`config.mk`:
```
export PLATFORM = asap7
export DESIGN_NAME = uart_rx_ctrl_flat
export DESIGN_NICKNAME = d
export VERILOG_FILES = /design/src/rtl/uart_rx_pkg.sv /design/src/rtl/uart_rx_ctrl_if.sv /design/src/rtl/uart_rx_deser.sv /design/src/rtl/uart_rx_ctrl.sv /design/src/flat_wrapper.sv
export SDC_FILE = /design/constraint.sdc
export NUM_CORES = 1
export LEC_CHECK = 0
export ABC_AREA = 1
export BUFFER_PORTS_ARGS = -buffer_cell BUFx2_ASAP7_75t_R
export CAP_MARGIN = 5
export CELL_PAD_IN_SITES_DETAIL_PLACEMENT = 0
export CELL_PAD_IN_SITES_GLOBAL_PLACEMENT = 2
export CORE_ASPECT_RATIO = 1.2
export CORE_MARGIN = 1
export CORE_UTILIZATION = 35
export CORNER = WC
export DETAILED_ROUTE_END_ITERATION = 10
export PLACE_DENSITY = 0.75
export SYNTH_ARGS = -nofsm -noshare
export SYNTH_HDL_FRONTEND = slang
export SYNTH_SLANG_ARGS = --single-unit
```
`constraint.sdc`:
```
# times in ps, capacitances in fF
create_clock -name clk_based_on_prescale -period 842 [get_ports clk_based_on_prescale]
set_clock_uncertainty 15 [all_clocks]
set_input_delay 42.1 -clock clk_based_on_prescale [delete_from_list [all_inputs] [get_ports clk_based_on_prescale]]
set_output_delay 42.1 -clock clk_based_on_prescale [all_outputs]
set_load 0.5 [all_outputs]
```
`src/rtl/uart_rx_pkg.sv`:
```
// UART receive controller shared types and constants.
// Optional parity support is selected by UART_RX_PARITY_EN.
package uart_rx_pkg;

  localparam int EDGES_PER_BIT   = 8;
  localparam int DEF_SAMPLE_EDGE = 6;
  localparam int DEF_DATA_WIDTH  = 8;

  typedef enum logic [2:0] {
    IDLE   = 3'd0,
    START  = 3'd1,
    DATA   = 3'd2,
`ifdef UART_RX_PARITY_EN
    PARITY = 3'd3,
`endif
    STOP   = 3'd4
  } rx_state_e;

endpackage

```
`src/rtl/uart_rx_ctrl_if.sv`:
```
// UART receive controller signal bundle.
// slave: the controller; master: line, counters and sampler side.
interface uart_rx_ctrl_if #(
  parameter int DATA_WIDTH = 8
);

  logic                  RX_IN;
  logic                  PAR_EN;
  logic                  PAR_TYP;
  logic [3:0]            edge_count;
  logic [4:0]            bit_count;
  logic                  sampled_bit;
  logic                  edge_bit_enable;
  logic                  data_samp_en;
  logic [DATA_WIDTH-1:0] P_DATA;
  logic                  data_valid;
  logic                  par_err;
  logic                  stp_err;

  modport slave (
    input  RX_IN,
    input  PAR_EN,
    input  PAR_TYP,
    input  edge_count,
    input  bit_count,
    input  sampled_bit,
    output edge_bit_enable,
    output data_samp_en,
    output P_DATA,
    output data_valid,
    output par_err,
    output stp_err
  );

  modport master (
    output RX_IN,
    output PAR_EN,
    output PAR_TYP,
    output edge_count,
    output bit_count,
    output sampled_bit,
    input  edge_bit_enable,
    input  data_samp_en,
    input  P_DATA,
    input  data_valid,
    input  par_err,
    input  stp_err
  );

endinterface

```
`src/rtl/uart_rx_deser.sv`:
```
// Working-word register: writes sampled_bit at bit (bit_count-1).
// Ports: clk/reset, shift_en, bit_count, sampled_bit, word, par_exp.
module uart_rx_deser
  import uart_rx_pkg::*;
#(
  parameter int DATA_WIDTH = DEF_DATA_WIDTH
) (
  input  logic                  clk_based_on_prescale,
  input  logic                  asy_reset,
  input  logic                  shift_en,
  input  logic [4:0]            bit_count,
  input  logic                  sampled_bit,
`ifdef UART_RX_PARITY_EN
  input  logic                  par_typ,
  output logic                  par_exp,
`endif
  output logic [DATA_WIDTH-1:0] word
);

  always_ff @(posedge clk_based_on_prescale or negedge asy_reset) begin
    if (!asy_reset) begin
      word <= '0;
    end else if (shift_en) begin
      for (int i = 0; i < DATA_WIDTH; i++) begin
        if (bit_count == 5'(i + 1)) begin
          word[i] <= sampled_bit;
        end
      end
    end
  end

`ifdef UART_RX_PARITY_EN
  assign par_exp = (^word) ^ par_typ;
`endif

endmodule

```
`src/rtl/uart_rx_ctrl.sv`:
```
// UART receive frame FSM: start check, data, parity, stop, pulses.
// Ports: clk, asy_reset, bus (slave). Macro: UART_RX_PARITY_EN.
module uart_rx_ctrl
  import uart_rx_pkg::*;
#(
  parameter int DATA_WIDTH  = DEF_DATA_WIDTH,
  parameter int SAMPLE_EDGE = DEF_SAMPLE_EDGE
) (
  input  logic          clk_based_on_prescale,
  input  logic          asy_reset,
  uart_rx_ctrl_if.slave bus
);

  rx_state_e             state_q;
  rx_state_e             state_d;
  logic                  tick;
  logic                  ebe;
  logic                  dse;
  logic                  shift_en;
  logic                  load_data;
  logic                  dv_d;
  logic                  dv_q;
  logic                  se_d;
  logic                  se_q;
  logic                  set_err;
  logic                  err_q;
  logic                  frame_go;
  logic [DATA_WIDTH-1:0] word;
  logic [DATA_WIDTH-1:0] p_data_q;

`ifdef UART_RX_PARITY_EN
  logic                  par_en_q;
  logic                  par_typ_q;
  logic                  par_exp;
  logic                  pe_d;
  logic                  pe_q;
`else
  logic                  unused_par;
  assign unused_par = ^{bus.PAR_EN, bus.PAR_TYP};
`endif

  assign tick = (state_q != IDLE) &&
                (bus.edge_count == 4'(SAMPLE_EDGE));

  assign frame_go = (state_q == IDLE) && !bus.RX_IN;

  uart_rx_deser #(
    .DATA_WIDTH (DATA_WIDTH)
  ) u_deser (
    .clk_based_on_prescale (clk_based_on_prescale),
    .asy_reset             (asy_reset),
    .shift_en              (shift_en),
    .bit_count             (bus.bit_count),
    .sampled_bit           (bus.sampled_bit),
`ifdef UART_RX_PARITY_EN
    .par_typ               (par_typ_q),
    .par_exp               (par_exp),
`endif
    .word                  (word)
  );

  always_ff @(posedge clk_based_on_prescale or negedge asy_reset) begin
    if (!asy_reset) begin
      state_q <= IDLE;
    end else begin
      state_q <= state_d;
    end
  end

  always_comb begin
    state_d   = state_q;
    ebe       = 1'b0;
    dse       = 1'b1;
    shift_en  = 1'b0;
    load_data = 1'b0;
    dv_d      = 1'b0;
    se_d      = 1'b0;
    set_err   = 1'b0;
`ifdef UART_RX_PARITY_EN
    pe_d      = 1'b0;
`endif
    unique case (1'b1)
      (state_q == IDLE): begin
        ebe = 1'b1;
        dse = 1'b0;
        if (!bus.RX_IN) begin
          state_d = START;
        end
      end
      (state_q == START): begin
        if (tick) begin
          state_d = bus.sampled_bit ? IDLE : DATA;
        end
      end
      (state_q == DATA): begin
        if (tick) begin
          shift_en = 1'b1;
          if (bus.bit_count == 5'(DATA_WIDTH)) begin
`ifdef UART_RX_PARITY_EN
            state_d = par_en_q ? PARITY : STOP;
`else
            state_d = STOP;
`endif
          end
        end
      end
`ifdef UART_RX_PARITY_EN
      (state_q == PARITY): begin
        if (tick) begin
          if (bus.sampled_bit != par_exp) begin
            pe_d    = 1'b1;
            set_err = 1'b1;
          end
          state_d = STOP;
        end
      end
`endif
      (state_q == STOP): begin
        if (tick) begin
          if (!bus.sampled_bit) begin
            se_d = 1'b1;
          end else if (!err_q) begin
            dv_d      = 1'b1;
            load_data = 1'b1;
          end
          state_d = IDLE;
        end
      end
      default: begin
        state_d = IDLE;
        ebe     = 1'b1;
        dse     = 1'b0;
      end
    endcase
  end

  // Frame-error flag lives for one frame; cleared on the start edge.
  always_ff @(posedge clk_based_on_prescale or negedge asy_reset) begin
    if (!asy_reset) begin
      err_q <= 1'b0;
    end else if (frame_go) begin
      err_q <= 1'b0;
    end else if (set_err) begin
      err_q <= 1'b1;
    end
  end

  always_ff @(posedge clk_based_on_prescale or negedge asy_reset) begin
    if (!asy_reset) begin
      dv_q     <= 1'b0;
      se_q     <= 1'b0;
      p_data_q <= '0;
    end else begin
      dv_q <= dv_d;
      se_q <= se_d;
      if (load_data) begin
        p_data_q <= word;
      end
    end
  end

`ifdef UART_RX_PARITY_EN
  always_ff @(posedge clk_based_on_prescale or negedge asy_reset) begin
    if (!asy_reset) begin
      par_en_q  <= 1'b0;
      par_typ_q <= 1'b0;
      pe_q      <= 1'b0;
    end else begin
      pe_q <= pe_d;
      if (frame_go) begin
        par_en_q  <= bus.PAR_EN;
        par_typ_q <= bus.PAR_TYP;
      end
    end
  end
  assign bus.par_err = pe_q;
`else
  assign bus.par_err = 1'b0;
`endif

  assign bus.edge_bit_enable = ebe;
  assign bus.data_samp_en    = dse;
  assign bus.P_DATA          = p_data_q;
  assign bus.data_valid      = dv_q;
  assign bus.stp_err         = se_q;

endmodule

```
`src/flat_wrapper.sv`:
```
// flat-port wrapper written by rule: the top's interface ports become plain ports
module uart_rx_ctrl_flat import uart_rx_pkg::*;
#(
  parameter int DATA_WIDTH  = DEF_DATA_WIDTH,
  parameter int SAMPLE_EDGE = DEF_SAMPLE_EDGE
)
  (clk_based_on_prescale, asy_reset, bus_RX_IN, bus_PAR_EN, bus_PAR_TYP, bus_edge_count, bus_bit_count, bus_sampled_bit, bus_edge_bit_enable, bus_data_samp_en, bus_P_DATA, bus_data_valid, bus_par_err, bus_stp_err);
  uart_rx_ctrl_if #(.DATA_WIDTH(DATA_WIDTH)) bus_i ();
  input  logic clk_based_on_prescale;
  input  logic asy_reset;
  input wire logic [$bits(bus_i.RX_IN)-1:0] bus_RX_IN;
  input wire logic [$bits(bus_i.PAR_EN)-1:0] bus_PAR_EN;
  input wire logic [$bits(bus_i.PAR_TYP)-1:0] bus_PAR_TYP;
  input wire logic [$bits(bus_i.edge_count)-1:0] bus_edge_count;
  input wire logic [$bits(bus_i.bit_count)-1:0] bus_bit_count;
  input wire logic [$bits(bus_i.sampled_bit)-1:0] bus_sampled_bit;
  output wire logic [$bits(bus_i.edge_bit_enable)-1:0] bus_edge_bit_enable;
  output wire logic [$bits(bus_i.data_samp_en)-1:0] bus_data_samp_en;
  output wire logic [$bits(bus_i.P_DATA)-1:0] bus_P_DATA;
  output wire logic [$bits(bus_i.data_valid)-1:0] bus_data_valid;
  output wire logic [$bits(bus_i.par_err)-1:0] bus_par_err;
  output wire logic [$bits(bus_i.stp_err)-1:0] bus_stp_err;
  assign bus_i.RX_IN = bus_RX_IN;
  assign bus_i.PAR_EN = bus_PAR_EN;
  assign bus_i.PAR_TYP = bus_PAR_TYP;
  assign bus_i.edge_count = bus_edge_count;
  assign bus_i.bit_count = bus_bit_count;
  assign bus_i.sampled_bit = bus_sampled_bit;
  assign bus_edge_bit_enable = bus_i.edge_bit_enable;
  assign bus_data_samp_en = bus_i.data_samp_en;
  assign bus_P_DATA = bus_i.P_DATA;
  assign bus_data_valid = bus_i.data_valid;
  assign bus_par_err = bus_i.par_err;
  assign bus_stp_err = bus_i.stp_err;
  uart_rx_ctrl #(.DATA_WIDTH(DATA_WIDTH), .SAMPLE_EDGE(SAMPLE_EDGE)) u_core (.clk_based_on_prescale(clk_based_on_prescale), .asy_reset(asy_reset), .bus(bus_i));
endmodule
```
* After elaboration in Yosys (flattened, before gate mapping)
Index checks and enable logic that the tools add are counted.
Widths: inputs -> output; s select.
** Storage, ports and cells
- Flip-flop bits (word level) :: 22
- Input port bits :: 15
- Output and inout bits :: 13
- Logic and storage cells :: 64
** Cells by class
- Equal/unequal tests :: 17
- Muxes and demuxes :: 19
- Reductions and logical operators :: 15
** Operators by type and width (number)
- $eq 5x3->1 const B :: 4
- $reduce_and 2->1 :: 8
- $mux 3 :: 5
- $mux 1 :: 12
- $pmux 3 s4 :: 1
- $eq 5x2->1 const B :: 2
- $ne 2x1->1 const B :: 3
- $eq 5x1->1 const B :: 1
- $eq 5x4->1 const B :: 1
- $reduce_and 5->1 :: 1
- $eq 4x3->1 const B :: 1
- $ne 2x2->1 const B :: 2
- $eq 3x1->1 const B :: 1
- $eq 3x2->1 const B :: 1
- $eq 3x3->1 const B :: 1
- $logic_not 3->1 :: 1
- $reduce_bool 3->1 :: 1
- $reduce_or 3->1 :: 1
- $logic_and 1x1->1 :: 2
- $mux 2 :: 1
- $logic_not 1->1 :: 1

* Logic depth before layout (Yosys ltp)
- Depth after elaboration :: 5
- Mapped depth :: 8
- Mapped depth without buffers :: 7

* By module
Synthesis repeated with hierarchy kept, for this count alone.
** Unflattened totals
- Cells, all modules :: 175
- Area total of the unflattened synthesis :: 21.928 µm²
** By module, submodules not included
- uart_rx_ctrl :: instances 1, cells an instance 108, area each 13.224 µm², sequential area each 4.928 µm²
- uart_rx_deser :: instances 1, cells an instance 67, area each 8.704 µm², sequential area each 3.033 µm²

* Worst setup path after synthesis
No wires, ideal clock.
- Path type :: reg2reg
- Start point :: reg u_core.state_q[0]
- End point :: reg u_core.p_data_q[6], in the netlist u_core.bus.P_DATA[6]
- Library setup time :: 34.0 ps
- Data arrival time :: 331.0 ps
- Required time :: 793.0 ps
- Setup slack :: 462.0 ps
- Stages on the path, launching flop included :: 8
- Buffers on the path :: 2
- Period minus slack after synthesis :: 380.0 ps
- Cells stage by stage :: DFFASRHQNx1 > BUFx12f > AND3x4 > NAND2x2 > NOR2x2 > BUFx12f > NAND2x2 > OA21x2
** On the way
- Cells in the longest elaborated chain, start to end :: 4
- Elaborated cells on any way between the ends :: 5
- Those cells by class :: eq/ne (1); mux (2); reduce/logical (2)
** RTL lines
- start, declared :: RTL line uart_rx_ctrl.sv:14 : rx_state_e state_q;
- start signal, assigned :: RTL line uart_rx_ctrl.sv:66 : state_q <= state_d;
- $reduce_bool 3->1 :: RTL line uart_rx_ctrl.sv:42 : assign tick = (state_q != IDLE) &&
- $logic_and 1x1->1 :: RTL line uart_rx_ctrl.sv:42
- $mux 1
- $mux 1 *
- net u_core.dv_d :: RTL line uart_rx_ctrl.sv:21 : logic dv_d;
- end signal, assigned :: RTL line uart_rx_ctrl.sv:157 : p_data_q <= word;
- end, declared :: RTL line uart_rx_ctrl.sv:29 : logic [DATA_WIDTH-1:0] p_data_q;
Mark *: on every way through the listed nets, which the timed path passes. The rest lies on a longest branch.
A chain may end at the register's enable or synchronous reset.

* Worst setup path after layout
- Start point :: reg u_core.state_q[2]
- End point :: reg u_core.u_deser.word[7]
** On the way
- Cells in the longest elaborated chain, start to end :: 5
- Elaborated cells on any way between the ends :: 6
- Those cells by class :: eq/ne (1); mux (2); reduce/logical (3)
** RTL lines
- $reduce_bool 3->1 :: RTL line uart_rx_ctrl.sv:42
- $logic_and 1x1->1 :: RTL line uart_rx_ctrl.sv:42
- $mux 1 :: RTL line uart_rx_ctrl.sv:96 : if (tick) begin
- $mux 1 * :: RTL line uart_rx_ctrl.sv:82 : unique case (1'b1)
- $reduce_and 2->1 (no line) *
- end signal, assigned by index :: RTL line uart_rx_deser.sv:26 : word[i] <= sampled_bit;
- end, declared :: RTL line uart_rx_deser.sv:17 : output logic [DATA_WIDTH-1:0] word
Every way passes the cells marked *; elsewhere a longest branch is shown, timed or not.

==> metrics.md <==
| Metric | Value |
|---|---|
| Compound-Gate Fraction of Synth Area | `15.71%` |
| Clock slew at reported path FFs | `56 ps` |
| Max transition margin | `55.04%` |
| CP startpoint kind | `register` |
| Unrepaired setup endpoints after global routing | `no` |
| Die X | `8.827 um` |
| Clock Latency Late Sink | `69 ps` |
| Area growth syn-to-layout | `20.55%` |
| Area leader, netlist | `DFFASRHQNx1` |
| Final setup TNS | `0 ps` |
| Final Setup Violations | `0` |
| Detail Route Antenna Nets | `0` |
| Final non-filler cell area | `23.61 um^2` |
| Final hold viol count | `0` |
| Post-synth top area share | `40.66%` |
| Final layout net count | `208` |
| Detailed Route WL | `280 um` |
| CTS Buf Count | `3` |
| Critical path endpoint category | `register` |
| Drt first-iter violations | `7` |
| Flop2flop setup slack | `406 ps` |
| Post-DP HPWL | `245.7 um` |
| Clock Path Buffers | `2` |
| Final slew viol count | `0` |
| Unique masters post-synth | `27` |
| DP Area | `22.89 um^2` |
| Area share of xor/xnor cells in the synthesized design | `0%` |
| Vias in the first global route | `1,186` |
| M2 WL | `114 um` |
| Fmax | `2293 MHz` |
| Effective utilization at floorplan | `35.81%` |
| 1st-pass router iterations | `2` |
| Top area cells in the synthesized netlist | `DFFASRHQNx1 (41%), NAND2x1 (11%), INVx1 (6.0%)` |
| Leakage Power | `229.4 nW` |
| Worst VDD drop | `0.5354 mV` |
| Hold/Removal Path Class | `in2async` |
| Die ar. | `89.96 um^2` |
| First-pass GRT wire length | `494 um` |
| Tot Pwr | `0.05510 mW` |
| DR WL/cell | `1.111 um` |
| Via count | `1,193` |
| Crit Path Class | `reg2reg` |
| Fraction of registers with async set/reset | `100.0%` |
| Critical Path End | `u_core.u_deser.word[7]` |
| Worst Path Max Fanout | `14` |
| Status | `complete, no violations` |
| Pwr dens | `2334 nW/um^2` |
| Mapped cell area | `19.58 um^2` |
| M4 wire len | `21 um` |
| R2R cell count | `6` |
| Max-Cap Viols | `0` |
| Clk sinks | `21` |
| Post-synthesis instance total | `146` |
| Seq pwr share | `37.4%` |
| Root Buffer Master | `BUFx2` |
| Largest net degree at the start of global routing | `22` |
| Io pins | `28` |
| Syn. warnings | `1` |
| Reg2reg start | `u_core.state_q[2]` |
| Residual DRC count | `0` |
| R2r endpoint | `u_core.u_deser.word[7]` |
| Minimum clock period | `436.1 ps` |
| N_diodes | `0` |
| Htree depth | `1` |
| Switch share | `39.76%` |
| Worst Setup SP | `u_core.state_q[2]` |
| Worst EP required | `874 ps` |
| Synth Flop Type | `DFFASRHQNx1` |
| CTS tree | `done` |
| Total track usage | `4.222%` |
| Final worst path period share | `51.79%` |
| Simple-Gate Fraction of Synth Area | `30.60%` |
| Share of cells above drive strength 1 | `30.73%` |
| Routed wl M3 | `134 um` |
| P_sw | `0.02191 mW` |
| CP arrival | `468 ps` |
| Synthesis-stage register bit count | `21` |
| Vias per cell | `4.734` |
| Syn_area_per_cell | `0.1341 um^2` |
| Sequential fraction of the synthesis area | `40.66%` |
| FILL cells | `300` |
| Comb pwr share | `38.2%` |
| Clock share of power | `24.4%` |
| Largest family of logic cells by synthesized area | `simple AND/OR/NAND/NOR gates` |
| Adder-cell share of the synthesized area | `0%` |
| Worst Tran Pin Value | `143.9 ps` |
| Die Ht | `10.19 um` |
| PortBufs | `24` |
| Grt ovf | `0` |
| Placeable Area | `54.68 um^2` |
| Internal power | `0.03296 mW` |
| Num rows | `30` |
| Routability congestion estimate | `0.5145` |
-- registers in the layout (all words and copies together), names as in the netlist --
register / flops
u_core.bus.P_DATA: 8
u_core.bus.data_valid: 1
u_core.bus.stp_err: 1
u_core.state_q: 3
u_core.u_deser.word: 8
-- synthesized netlist by cell type (3+ instances only) --
| master | number |
|---|---|
| AND2x2 | 6 |
| NOR2x2 | 3 |
| NAND2x2 | 3 |
| NAND2x1 | 24 |
| BUFx12f | 3 |
| AO21x1 | 7 |
| DFFASRHQNx1 | 21 |
| INVx1 | 27 |
| NOR2x1 | 10 |
| NAND3x1 | 4 |
| OAI21x1 | 10 |
| OA21x2 | 8 |
-- final cells by class --
| type | instances | area [um^2] | area share [%] |
|---|---|---|---|
| well taps | 60 | 1.750 | 7.412 |
| tie cells | 22 | 0.9623 | 4.077 |
| repair buffers | 28 | 2.041 | 8.647 |
| multi-input cells | 87 | 9.069 | 38.42 |
| clock buffers | 4 | 0.4228 | 1.791 |
| flip-flops and latches | 21 | 7.961 | 33.72 |
| inverters | 30 | 1.400 | 5.930 |
-- cells in the final DEF, fill, tap and decap left out, drive strengths merged, types with 4 or more instances in the layout --
| cell | synthesis | final |
|---|---|---|
| NAND3 | 4 | 4 |
| NAND2 | 27 | 27 |
| AND4 | 4 | 4 |
| NOR2 | 13 | 13 |
| DFFASRHQN | 21 | 21 |
| OAI21 | 10 | 10 |
| BUF | 6 | 32 |
| TIEHI | 1 | 21 |
| AND2 | 6 | 6 |
| AO21 | 8 | 8 |
| OA21 | 8 | 8 |
| INV | 30 | 30 |
-- worst max-delay path, stage by stage (launching register included) --
cell         delay [ps]
DFFASRHQNx1         154
NAND2x2              46
NOR2x1               33
INVx2                30
NOR2x2               48
NAND2x1              49
AO21x1               38
-- routing by layer --
| metal | vias to the layer above | share of wire, % | track usage [%] |
|---|---|---|---|
| M7 | - | 0 | 0 |
| M4 | 8 | 7.5 | 1.617 |
| M6 | 0 | 0 | 0 |
| M2 | 634 | 41 | 9.133 |
| M1 | 515 | - | - |
| M5 | 0 | 3.6 | 1.808 |
| M3 | 36 | 48 | 8.124 |
-- worst min-delay path by stage --
stage	from	end	slack, ps
CTS	bus_sampled_bit	u_core.bus.stp_err	0.07
global route	asy_reset	u_core.bus.P_DATA[0]	14
detailed placement	asy_reset	u_core.bus.P_DATA[5]	56
global placement	asy_reset	u_core.bus.P_DATA[5]	56
floorplan	asy_reset	u_core.bus.P_DATA[0]	-1
finish	asy_reset	u_core.bus.P_DATA[0]	11
-- what timing repair did --
action / 4_1_cts / 5_1_grt
setup buffers: 0 / 0
hold buffers: 3 / 1
gates resized for setup: 0 / 0
endpoints found under the hold margin: 24 / 1
-- power groups by stage --
stage               logic (mW)  clock network (mW)  registers [mW]
floorplan               0.0215                   0          0.0193
global placement        0.0207                   0          0.0211
detailed placement      0.0211                   0          0.0211
CTS                     0.0212              0.0137          0.0206
global route            0.0223              0.0144          0.0208
finish                  0.0211              0.0134          0.0206
-- stage by stage --
step,hold WS [ps],instances,utilization (%),worst slack (ps)
after detailed placement,56.47,244,41.87,406.2
final,11.27,252,43.17,405.9
after CTS,0.07006,251,43.04,401.4
after floorplan,-1.148,166,-,462.0
after global routing,14.23,252,43.17,386.6
after global placement,55.59,244,41.87,409.4
-- logic make-up (layout without fill, tap and decap cells) --
| logic type | Yosys count | count (layout) |
|---|---|---|
| AO/OA/AOI/OAI | 29 | 29 |
| other | 2 | 22 |
| AND/OR/NAND/NOR | 58 | 58 |
| flip-flops | 21 | 21 |
| buffers and inverters | 36 | 62 |
(Power assumes the default switching activity.)
